File: src/rtl/gerador_perda_vida.sv
`timescale 1ns / 1ps
// Collision event stage for the 3-bit life counter: synchronizes and debounces a raw
// collision input, emits one registered loss pulse, then opens an invulnerability window.
module gerador_perda_vida #(
  parameter int unsigned SYNC_STAGES     = 2,
  parameter int unsigned DEBOUNCE_CYCLES = 4,
  parameter int unsigned INVULN_CYCLES   = 16,
  parameter int unsigned MAX_PERDAS      = 7
) (
  input  logic       clock,
  input  logic       reset,
  input  logic       colisao,
  input  logic       jogo_ativo,
  input  logic [2:0] vidas,
  output logic       perda_vida,
  output logic       invulneravel,
  output logic       fim_de_jogo,
  output logic [2:0] estado
);

  localparam int unsigned DebW = $clog2(DEBOUNCE_CYCLES + 1);
  localparam int unsigned TmrW = $clog2(INVULN_CYCLES + 1);

  localparam logic [DebW-1:0] DebMax       = DebW'(DEBOUNCE_CYCLES);
  localparam logic [DebW-1:0] DebLast      = DebW'(DEBOUNCE_CYCLES - 1);
  localparam logic [TmrW-1:0] TmrMax       = TmrW'(INVULN_CYCLES);
  localparam logic [2:0]      GameOverCode = 3'(MAX_PERDAS);

  typedef enum logic [2:0] {
    StOcioso         = 3'd0,
    StFiltrando      = 3'd1,
    StPulso          = 3'd2,
    StInvulneravel   = 3'd3,
    StAguardaSoltar  = 3'd4,
    StFim            = 3'd5
  } state_e;

  state_e                state_q, state_d;
  logic [DebW-1:0]       deb_q, deb_d;
  logic [TmrW-1:0]       tmr_q, tmr_d;
  logic [SYNC_STAGES-1:0] sync_q;
  logic                  colisao_s;

  assign colisao_s = sync_q[SYNC_STAGES-1];
  assign estado    = state_q;

  always_ff @(posedge clock or negedge reset) begin
    if (!reset) begin
      sync_q <= '0;
    end else begin
      sync_q <= {sync_q[SYNC_STAGES-2:0], colisao};
    end
  end

  always_comb begin
    state_d = state_q;
    deb_d   = deb_q;
    tmr_d   = tmr_q;
    if (state_q == StFim) begin
      state_d = StFim;
    // Skipped in PULSO: the counter only updates on the perda_vida edge itself.
    end else if (state_q != StPulso && vidas == GameOverCode) begin
      state_d = StFim;
      deb_d   = '0;
      tmr_d   = '0;
    end else if (!jogo_ativo) begin
      state_d = StOcioso;
      deb_d   = '0;
      tmr_d   = '0;
    end else begin
      unique case (state_q)
        StOcioso: begin
          if (colisao_s) begin
            if (DEBOUNCE_CYCLES <= 1) begin
              state_d = StPulso;
              deb_d   = DebMax;
            end else begin
              state_d = StFiltrando;
              deb_d   = DebW'(1);
            end
          end
        end
        StFiltrando: begin
          if (!colisao_s) begin
            state_d = StOcioso;
            deb_d   = '0;
          end else if (deb_q >= DebLast) begin
            // This sample completes the run of consecutive high samples.
            state_d = StPulso;
            deb_d   = DebMax;
          end else begin
            deb_d = deb_q + DebW'(1);
          end
        end
        StPulso: begin
          state_d = StInvulneravel;
          deb_d   = '0;
          tmr_d   = TmrMax;
        end
        StInvulneravel: begin
          if (tmr_q <= TmrW'(1)) begin
            state_d = StAguardaSoltar;
            tmr_d   = '0;
          end else begin
            tmr_d = tmr_q - TmrW'(1);
          end
        end
        StAguardaSoltar: begin
          if (!colisao_s) state_d = StOcioso;
        end
        default: begin
          state_d = StOcioso;
          deb_d   = '0;
          tmr_d   = '0;
        end
      endcase
    end
  end

  // Outputs decoded from the next state so each one comes straight from a flop.
  always_ff @(posedge clock or negedge reset) begin
    if (!reset) begin
      state_q      <= StOcioso;
      deb_q        <= '0;
      tmr_q        <= '0;
      perda_vida   <= 1'b0;
      invulneravel <= 1'b0;
      fim_de_jogo  <= 1'b0;
    end else begin
      state_q      <= state_d;
      deb_q        <= deb_d;
      tmr_q        <= tmr_d;
      perda_vida   <= (state_d == StPulso);
      invulneravel <= (state_d == StInvulneravel);
      fim_de_jogo  <= (state_d == StFim);
    end
  end

endmodule

File: config.mk
export PLATFORM = ihp-sg13g2
export DESIGN_NAME = gerador_perda_vida
export DESIGN_NICKNAME = d
export VERILOG_FILES = /design/src/rtl/gerador_perda_vida.sv
export SDC_FILE = /design/constraint.sdc
export NUM_CORES = 1
export LEC_CHECK = 0
export ABC_AREA = 0
export BUFFER_PORTS_ARGS = -buffer_cell sg13g2_buf_2
export CAP_MARGIN = 20
export CORE_AREA = 24 24 87 90
export CTS_BUF_LIST = sg13g2_buf_2
export DETAILED_ROUTE_END_ITERATION = 12
export DIE_AREA = 0 0 111 114
export PLACE_DENSITY = 0.62
export SYNTH_ARGS = -nofsm -noshare
export SYNTH_HDL_FRONTEND = slang
export SYNTH_SLANG_ARGS = --single-unit
File: constraint.sdc
create_clock -name clock -period 3.02 [get_ports clock]
set_clock_uncertainty 0.1 [all_clocks]
set_input_delay 0.604 -clock clock [delete_from_list [all_inputs] [get_ports clock]]
set_output_delay 0.604 -clock clock [all_outputs]
set_load 0.02 [all_outputs]
# Word-level counts from Yosys, hierarchy flattened
# Index checks and enable logic that the tools add are counted.
classes:
  n_addsub: 2
  n_lt_le_gt_ge: 2
  eq_ne: 13
  n_mux: 19
  bitwise: 1
  n_reduce_logical: 6
op_table:
  columns: ["operator", "count"]
  rows:
  - ["two-way mux 3 bit", 13]
  - ["two-way mux 5 bit", 3]
  - ["one-hot mux 3 bit (5 select lines)", 1]
  - ["one-hot mux 5 bit (3 select lines)", 1]
  - ["equality test 3 x 2 -> 1 bit, second input constant", 4]
  - ["equality test 3 bit, second input constant", 4]
  - ["!= test 3 x 2 -> 1 bit, second input constant", 3]
  - ["one-hot mux 3 bit (3 select lines)", 1]
  - ["less-or-equal comparator 5 x 1 -> 1 bit, second input constant", 1]
  - ["subtractor 5 x 1 -> 5 bit, second input constant", 1]
  - ["!= test 4 bit, second input constant", 1]
  - ["adder 3 x 1 -> 3 bit, second input constant", 1]
  - ["equality test 3 x 1 -> 1 bit, second input constant", 1]
  - [">= comparator 3 x 2 -> 1 bit, second input constant", 1]
  - ["logical NOT 3 bit", 1]
  - ["AND reduction 3 bit", 1]
  - ["OR reduction 3 bit", 1]
  - ["AND reduction 2 bit", 1]
  - ["OR reduction 2 bit", 1]
  - ["logical AND 1 bit", 1]
  - ["inverter 1 bit", 1]
totals:
  regBits: 16
  in_bits: 7
  output_inout_bits: 6
  wordCells: 50

# Logic depth before layout (Yosys ltp)
# Gate-level depths: netlist (run 1).
depth:
  word_depth: 8
  mapped_depth: 6
  ltp_nobuf: 5

# Worst setup path before layout (run 1)
# Ideal clock, no wire load.
synth_timing:
  kind: "input to register"
  from: "input vidas[0]"
  to: "register deb_q[0]"
  setup_time_ns: 0.122
  t_arrival_ns: 1.106
  t_required_ns: 2.798
  setup_slack_ns: 1.692
  path_stages: 5
  path_buffers: 0
  path_cell_list: "nand3_1 -> nand2_1 -> a21oi_1 -> nor2b_1 -> mux2_1"
synth_between:
  elab_chain_len: 4
  word_cells_on_any_way: 6
  classes_between: "eq/ne: 3; mux: 1; reduce/logical: 2"
synth_lines:
  columns: ["element", "line_no", "source"]
  rows:
  - ["start: declaration", "14", "input logic [2:0] vidas,"]
  - ["equality test 3 bit (*)", "62", "end else if (state_q != StPulso && vidas == GameOverCode) begin"]
  - ["logical AND 1 bit (*)", "62", null]
  - ["!= test 4 bit (no source line) or != test 3 x 2 -> 1 bit (tied branches)", null, null]
  - ["AND reduction 3 bit (no source line)", null, null]
  - ["end signal: assignment", "124", "deb_q <= '0;"]
  - ["end signal: assignment", "131", "deb_q <= deb_d;"]
  - ["end: declaration", "39", "logic [DebW-1:0] deb_q, deb_d;"]
# Mark *: on every way between the ends. The rest lies on a longest branch, timed or not.
# A chain may end at the register's enable or synchronous reset.

# Worst setup path after layout (run 1)
# Same ends and word-level chain as after synthesis.

==> results of run 1 <==
-- power by group through the flow --
stage	sequential (W)	combinational [W]	clock, W
2_1_floorplan	0.000310	0.0000197	0
3_3_place_gp	0.000306	0.0000411	0
3_5_place_dp	0.000306	0.0000414	0
4_1_cts	0.000302	0.0000413	0.0000776
5_1_grt	0.000303	0.0000460	0.0000867
6_report	0.000302	0.0000414	0.0000751
-- worst paths after layout --
path | slack (ns) | endpoint | cells after the start | from
worst max-delay path | 1.74 | deb_q[0]$_DFFE_PN0P_ | 6 | vidas[0]
worst min-delay path | 0.1 | sync_q[1]$_DFF_PN0_ | 0 | sync_q[0]$_DFF_PN0_
worst max register to register | 1.81 | deb_q[2]$_DFFE_PN0P_ | 6 | estado[2]$_DFF_PN0_
worst min register to register | 0.1 | sync_q[1]$_DFF_PN0_ | 0 | sync_q[0]$_DFF_PN0_
max in group asynchronous | 2.07 | estado[1]$_DFF_PN0_ | 2 | reset
min in group asynchronous | 0.72 | tmr_q[4]$_DFFE_PN0P_ | 2 | reset
-- logic make-up (layout without fill, tap and decap cells) --
group	after synthesis	in the layout
DFF	16	16
muxes	1	1
and+or+nand+nor	38	38
AOI/OAI and AO/OA	24	24
buffers and inverters	7	28
-- layer usage --
layer | global-route usage, % | routed length [microns]
Metal2 | 7.10 | 1180
Metal3 | 5.29 | 1130
Metal4 | 0 | 26
Metal5 | 0 | 0
-- synthesized netlist by cell type (all sizes together) --
master and number:
nand2 12, inv 6, nand3 5, buf 1
or2 4, dfrbpq 16, or3 3, o21ai 7
a21oi 12, a21o 5, nor2 5, nand3b 1
nor2b 4, nor4 3, mux2 1, nand2b 1
-- registers in the layout, indices dropped and copies added (netlist names) --
name,flops
deb_q,3
estado,3
fim_de_jogo,1
invulneravel,1
perda_vida,1
sync_q,2
tmr_q,5
-- placed cells by master (no fill, tap or decap), drive strengths merged --
master,instances
a21o,5
a21oi,12
buf,22
dfrbpq,16
inv,6
mux2,1
nand2,12
nand2b,1
nand3,5
nand3b,1
nor2,5
nor2b,4
nor4,3
o21ai,7
or2,4
or3,3
-- final cells by class --
| class | count | area, sq um | area share, % |
|---|---|---|---|
| Multi-Input combinational cell | 63 | 608 | 37.6 |
| Timing Repair Buffer | 17 | 145 | 8.99 |
| Inverter | 6 | 32.7 | 2.02 |
| Clock buffer | 5 | 45.4 | 2.81 |
| Sequential cell | 16 | 784 | 48.5 |
-- worst reg2reg max path, stage by stage (launching register included) --
cell      delay, ns
dfrbpq_1       0.18
buf_1          0.15
nor2b_2        0.15
a21o_2         0.17
nand2_2        0.07
or3_1          0.19
o21ai_1        0.06
-- per-stage QoR --
step / instance area (sq um) / setup slack, ns / std cells / total power [W]
after floorplan: 1450 / 1.69 / 86 / 0.000330
after global placement: 1570 / 1.60 / 102 / 0.000347
after detailed placement: 1570 / 1.56 / 102 / 0.000347
after CTS: 1610 / 1.76 / 107 / 0.000421
after global routing: 1610 / 1.67 / 107 / 0.000436
final: 1610 / 1.74 / 107 / 0.000419
==> results.sh, run 1 <==
export IMPL_outcome="complete, no violations"
export IMPL_dr_first_iter_drc_count=65
export IMPL_powerDensity_nw_per_um2=259
export IMPL_yosys_area_share_simple_pct=24.3
export IMPL_grt_total_usage_pct=3.04
export IMPL_yosys_top_cells_area="dfrbpq_1 54%, a21oi_1 7.5%, nand2_1 5.5%, o21ai_1 4.4%, a21o_1 3.5%"
export IMPL_numCtsBuffers=5
export IMPL_dp_hpwl_mm=1.90
export IMPL_antenna_found_initial=0
export IMPL_final_antenna_net_count=0
export IMPL_area_delta_synth_final_pct=11.5
export IMPL_synthCells=86
export IMPL_clockBufferDepth=2
export IMPL_first_global_vias=668
export IMPL_fp_dieW_microns=111
export IMPL_holdBufCountCts=0
export IMPL_die_area_sq_um=12700
export IMPL_insertion_delay_ns=0.18
export IMPL_grt_max_degree=9
export IMPL_cts_setup_buffers=0
export IMPL_end_kind="flop"
export IMPL_final_util_pct=42.5
export IMPL_clockPowerShare_pct=17.9
export IMPL_grt_pass1_wl_mm=4.02
export IMPL_fp_row_count=16
export IMPL_synth_mux_area_share_pct=1.25
export IMPL_max_slew_margin_pct=84.8
export IMPL_synth_comb_area_leader="simple AND/OR/NAND/NOR gates"
export IMPL_drc=0
export IMPL_fin_tns_setup_ns=0
export IMPL_period_share_pct=42.5
export IMPL_synth_compound_area_share_pct=16.4
export IMPL_rsz0062_at_grt="false"
export IMPL_start_kind="primary input"
export IMPL_drv_fanout=0
export IMPL_initial_utilization_pct=38.1
export IMPL_criticalPathCategory="in -> reg"
export IMPL_synthesis_nets=93
export IMPL_wl_mm=2.34
export IMPL_p_switching_w=0.0000720
export IMPL_die_h_microns=114
export IMPL_place_congestion=0.503
export IMPL_first_pass_iters=4
export IMPL_critPathBufInv=1
export IMPL_fp_coreArea_sq_um=3800
export IMPL_crit_required_ns=2.99
export IMPL_hold_ws_ns=0.0990
export IMPL_ys_ff_latch=16
export IMPL_syn_area_per_cell_sq_um=16.8
export IMPL_yosys_warnings=1
export IMPL_cts_tree="built"
export IMPL_diodes=0
export IMPL_vdd_drop_max_mv=1.97
export IMPL_post_cts_resized=0
export IMPL_power_internal_w=0.000347
export IMPL_grt_overflow=0
export IMPL_leakage_nw=145
export IMPL_synth_xor_area_share_pct=0
export IMPL_slowest_stage="mux2_1"
export IMPL_hold_viol=0
export IMPL_tapCellCount=0
export IMPL_wl_per_cell_microns=21.8
export IMPL_drv_slew=0
export IMPL_power_share_sequential_pct=72.2
export IMPL_cap_violations=0
export IMPL_via_per_inst=6.17
export IMPL_syn_area_sq_um=1450
export IMPL_min_period_ns=1.28
export IMPL_crit_path_cell_trace="buf_2 -> nand3_1 -> nand2_1 -> a21oi_1 -> nor2b_1 -> mux2_1"
export IMPL_fillers=228
export IMPL_worstMarginPinSlew_ns=0.381
export IMPL_max_freq_ghz=0.779
export IMPL_max_stage_delay_ns=0.19
export IMPL_via_count=660
export IMPL_ios=13
export IMPL_nets=116
export IMPL_path_delay_family="simple AND/OR/NAND/NOR gates"
export IMPL_port_buffers=12
export IMPL_netlist_area_leader_share_pct=54.1
export IMPL_crit_arrival_ns=1.25
export IMPL_p_sw_share_pct=17.2
export IMPL_combPwrFrac_pct=9.9
export IMPL_clk_pin_slew_ns=0.04
export IMPL_ys_types=20
export IMPL_yosysTopAreaCell="dfrbpq_1"
export IMPL_synth_seq_area_share_pct=54.1
export IMPL_cts_htree_levels=2
export IMPL_finalSetupViolations=0
export IMPL_min_path_type="reg -> reg"
export IMPL_cts_root_buf="buf_2"
export IMPL_clock_sinks=16
export IMPL_drive_gt1_share_pct=19.6
export IMPL_cp_max_fo=3
No activity file was read; power rests on OpenSTA's default activity.
==> run 2: changes to the inputs <==
Clock period 3.02 ns to 1.2 ns, I/O delays scaled along.
==> results.sh, run 2 (synthesis results as in run 1) <==
export IMPL_crit_required_ns=1.17
export IMPL_die_h_microns=114
export IMPL_combPwrFrac_pct=9.6
export IMPL_grt_overflow=0
export IMPL_largest_reg_flops=5
export IMPL_vdd_drop_max_mv=2.75
export IMPL_numCtsBuffers=5
export IMPL_whs_path_depth=1
export IMPL_holdBufCountCts=0
export IMPL_fin_cells=109
export IMPL_grt_max_degree=9
export IMPL_wl_per_cell_microns=22.7
export IMPL_worstReg2RegStart="estado[2]$_DFF_PN0_"
export IMPL_post_cts_resized=0
export IMPL_drv_slew=0
export IMPL_rrSetupSlack_ns=0.11
export IMPL_die_area_sq_um=12700
export IMPL_end_kind="flop"
export IMPL_finalSetupViolations=0
export IMPL_wl_mm=2.48
export IMPL_clockPowerShare_pct=18.0
export IMPL_first_pass_iters=4
export IMPL_via_per_inst=6.28
export IMPL_leakage_nw=142
export IMPL_fin_tns_setup_ns=0
export IMPL_power_share_sequential_pct=72.4
export IMPL_p_switching_w=0.000185
export IMPL_regArea_sq_um=784
export IMPL_powerDensity_nw_per_um2=648
export IMPL_cts_root_buf="buf_2"
export IMPL_grt_pass1_wl_mm=4.07
export IMPL_drv_fanout=0
export IMPL_clock_sinks=16
export IMPL_area_delta_synth_final_pct=12.7
export IMPL_criticalPathCategory="reg -> reg"
export IMPL_startpoint="estado[2]$_DFF_PN0_"
export IMPL_drive_gt1_share_pct=20.2
export IMPL_final_common_cell="buf_2"
export IMPL_cts_tree="built"
export IMPL_worstMarginPinSlew_ns=0.231
export IMPL_hold_viol=0
export IMPL_cts_setup_buffers=0
export IMPL_antenna_found_initial=0
export IMPL_max_freq_ghz=0.919
export IMPL_wl_metal3_mm=1.17
export IMPL_dp_hpwl_mm=1.94
export IMPL_hp_start="colisao"
export IMPL_place_congestion=0.509
export IMPL_crit_arrival_ns=1.06
export IMPL_fp_row_count=16
export IMPL_cap_violations=0
export IMPL_tapCellCount=0
export IMPL_first_global_vias=696
export IMPL_clk_pin_slew_ns=0.05
export IMPL_drc=0
export IMPL_mostFrequentLayoutCells="18 x buf_2, 16 x dfrbpq_1, 12 x a21oi_1, 11 x nand2_1, 7 x o21ai_1"
export IMPL_fp_coreArea_sq_um=3800
export IMPL_post_place_cells=104
export IMPL_min_period_ns=1.09
export IMPL_p_sw_share_pct=17.5
export IMPL_wl_metal2_mm=1.23
export IMPL_multi_input_area_sq_um=608
export IMPL_cp_max_fo=5
export IMPL_metal4_wirelength_microns=78
export IMPL_outcome="complete, no violations"
export IMPL_cts_htree_levels=2
export IMPL_fillers=236
export IMPL_power_internal_w=0.000873
export IMPL_top_register="tmr_q"
export IMPL_final_antenna_net_count=0
export IMPL_clockBufferDepth=2
export IMPL_insertion_delay_ns=0.18
export IMPL_nets=118
export IMPL_rsz0062_at_grt="false"
export IMPL_initial_utilization_pct=38.1
export IMPL_port_buffers=12
export IMPL_start_kind="flop"
export IMPL_diodes=0
export IMPL_max_slew_margin_pct=90.8
export IMPL_min_path_type="in -> reg"
export IMPL_period_share_pct=90.6
export IMPL_via_count=684
export IMPL_ios=13
export IMPL_hold_ws_ns=0.0449
export IMPL_final_util_pct=42.9
export IMPL_dr_first_iter_drc_count=94
export IMPL_grt_total_usage_pct=3.07
export IMPL_fp_dieW_microns=111
export IMPL_ff2ff_path_depth=5
[run 2: cell types whose count changed in the layout (fill, tap and decap cells not counted), sizes merged]
cell and change:
buf +2
[run 2: critical path, cell delays in order (launching register included)]
cell and delay [ns]:
dfrbpq_1 0.22, buf_2 0.12, o21ai_1 0.13, a21oi_1 0.09, nor2b_1 0.13, mux2_1 0.19
[run 2: layout make-up]
type	instances	share of cell area, %
multi-input cells	63	37.3
repair buffers	19	9.90
inverters	6	2.00
clock buffers	5	2.78
flip-flops and latches	16	48.1
[run 2: metal layers]
metal	share of wire [%]	global-route usage, %
Metal5	0	0
Metal4	3.1	0.347
Metal3	47	5.20
Metal2	50	7.02
[run 2: path summary, 6_finish.rpt]
path / to
worst max-delay path: deb_q[0]$_DFFE_PN0P_
worst min-delay path: sync_q[0]$_DFF_PN0_
worst max register to register: deb_q[0]$_DFFE_PN0P_
worst min register to register: sync_q[1]$_DFF_PN0_
max in group asynchronous: invulneravel$_DFF_PN0_
min in group asynchronous: tmr_q[1]$_DFFE_PN0P_
[run 2: through the flow]
step	area (sq um)	worst slack, ns	power, W
after floorplan	1450	0.0717	0.000830
after global placement	1590	0.118	0.000874
after detailed placement	1590	0.0942	0.000875
after CTS	1630	0.117	0.00106
after global routing	1630	0.0175	0.00110
final	1630	0.112	0.00106
[run 2: power by group through the flow]
stage	clock network [W]	logic [W]	registers, W
final	0.000191	0.000101	0.000765
after CTS	0.000200	0.000101	0.000764
after global routing	0.000226	0.000112	0.000766
after floorplan	0	0.0000495	0.000781
after detailed placement	0	0.000100	0.000774
after global placement	0	0.0000997	0.000774
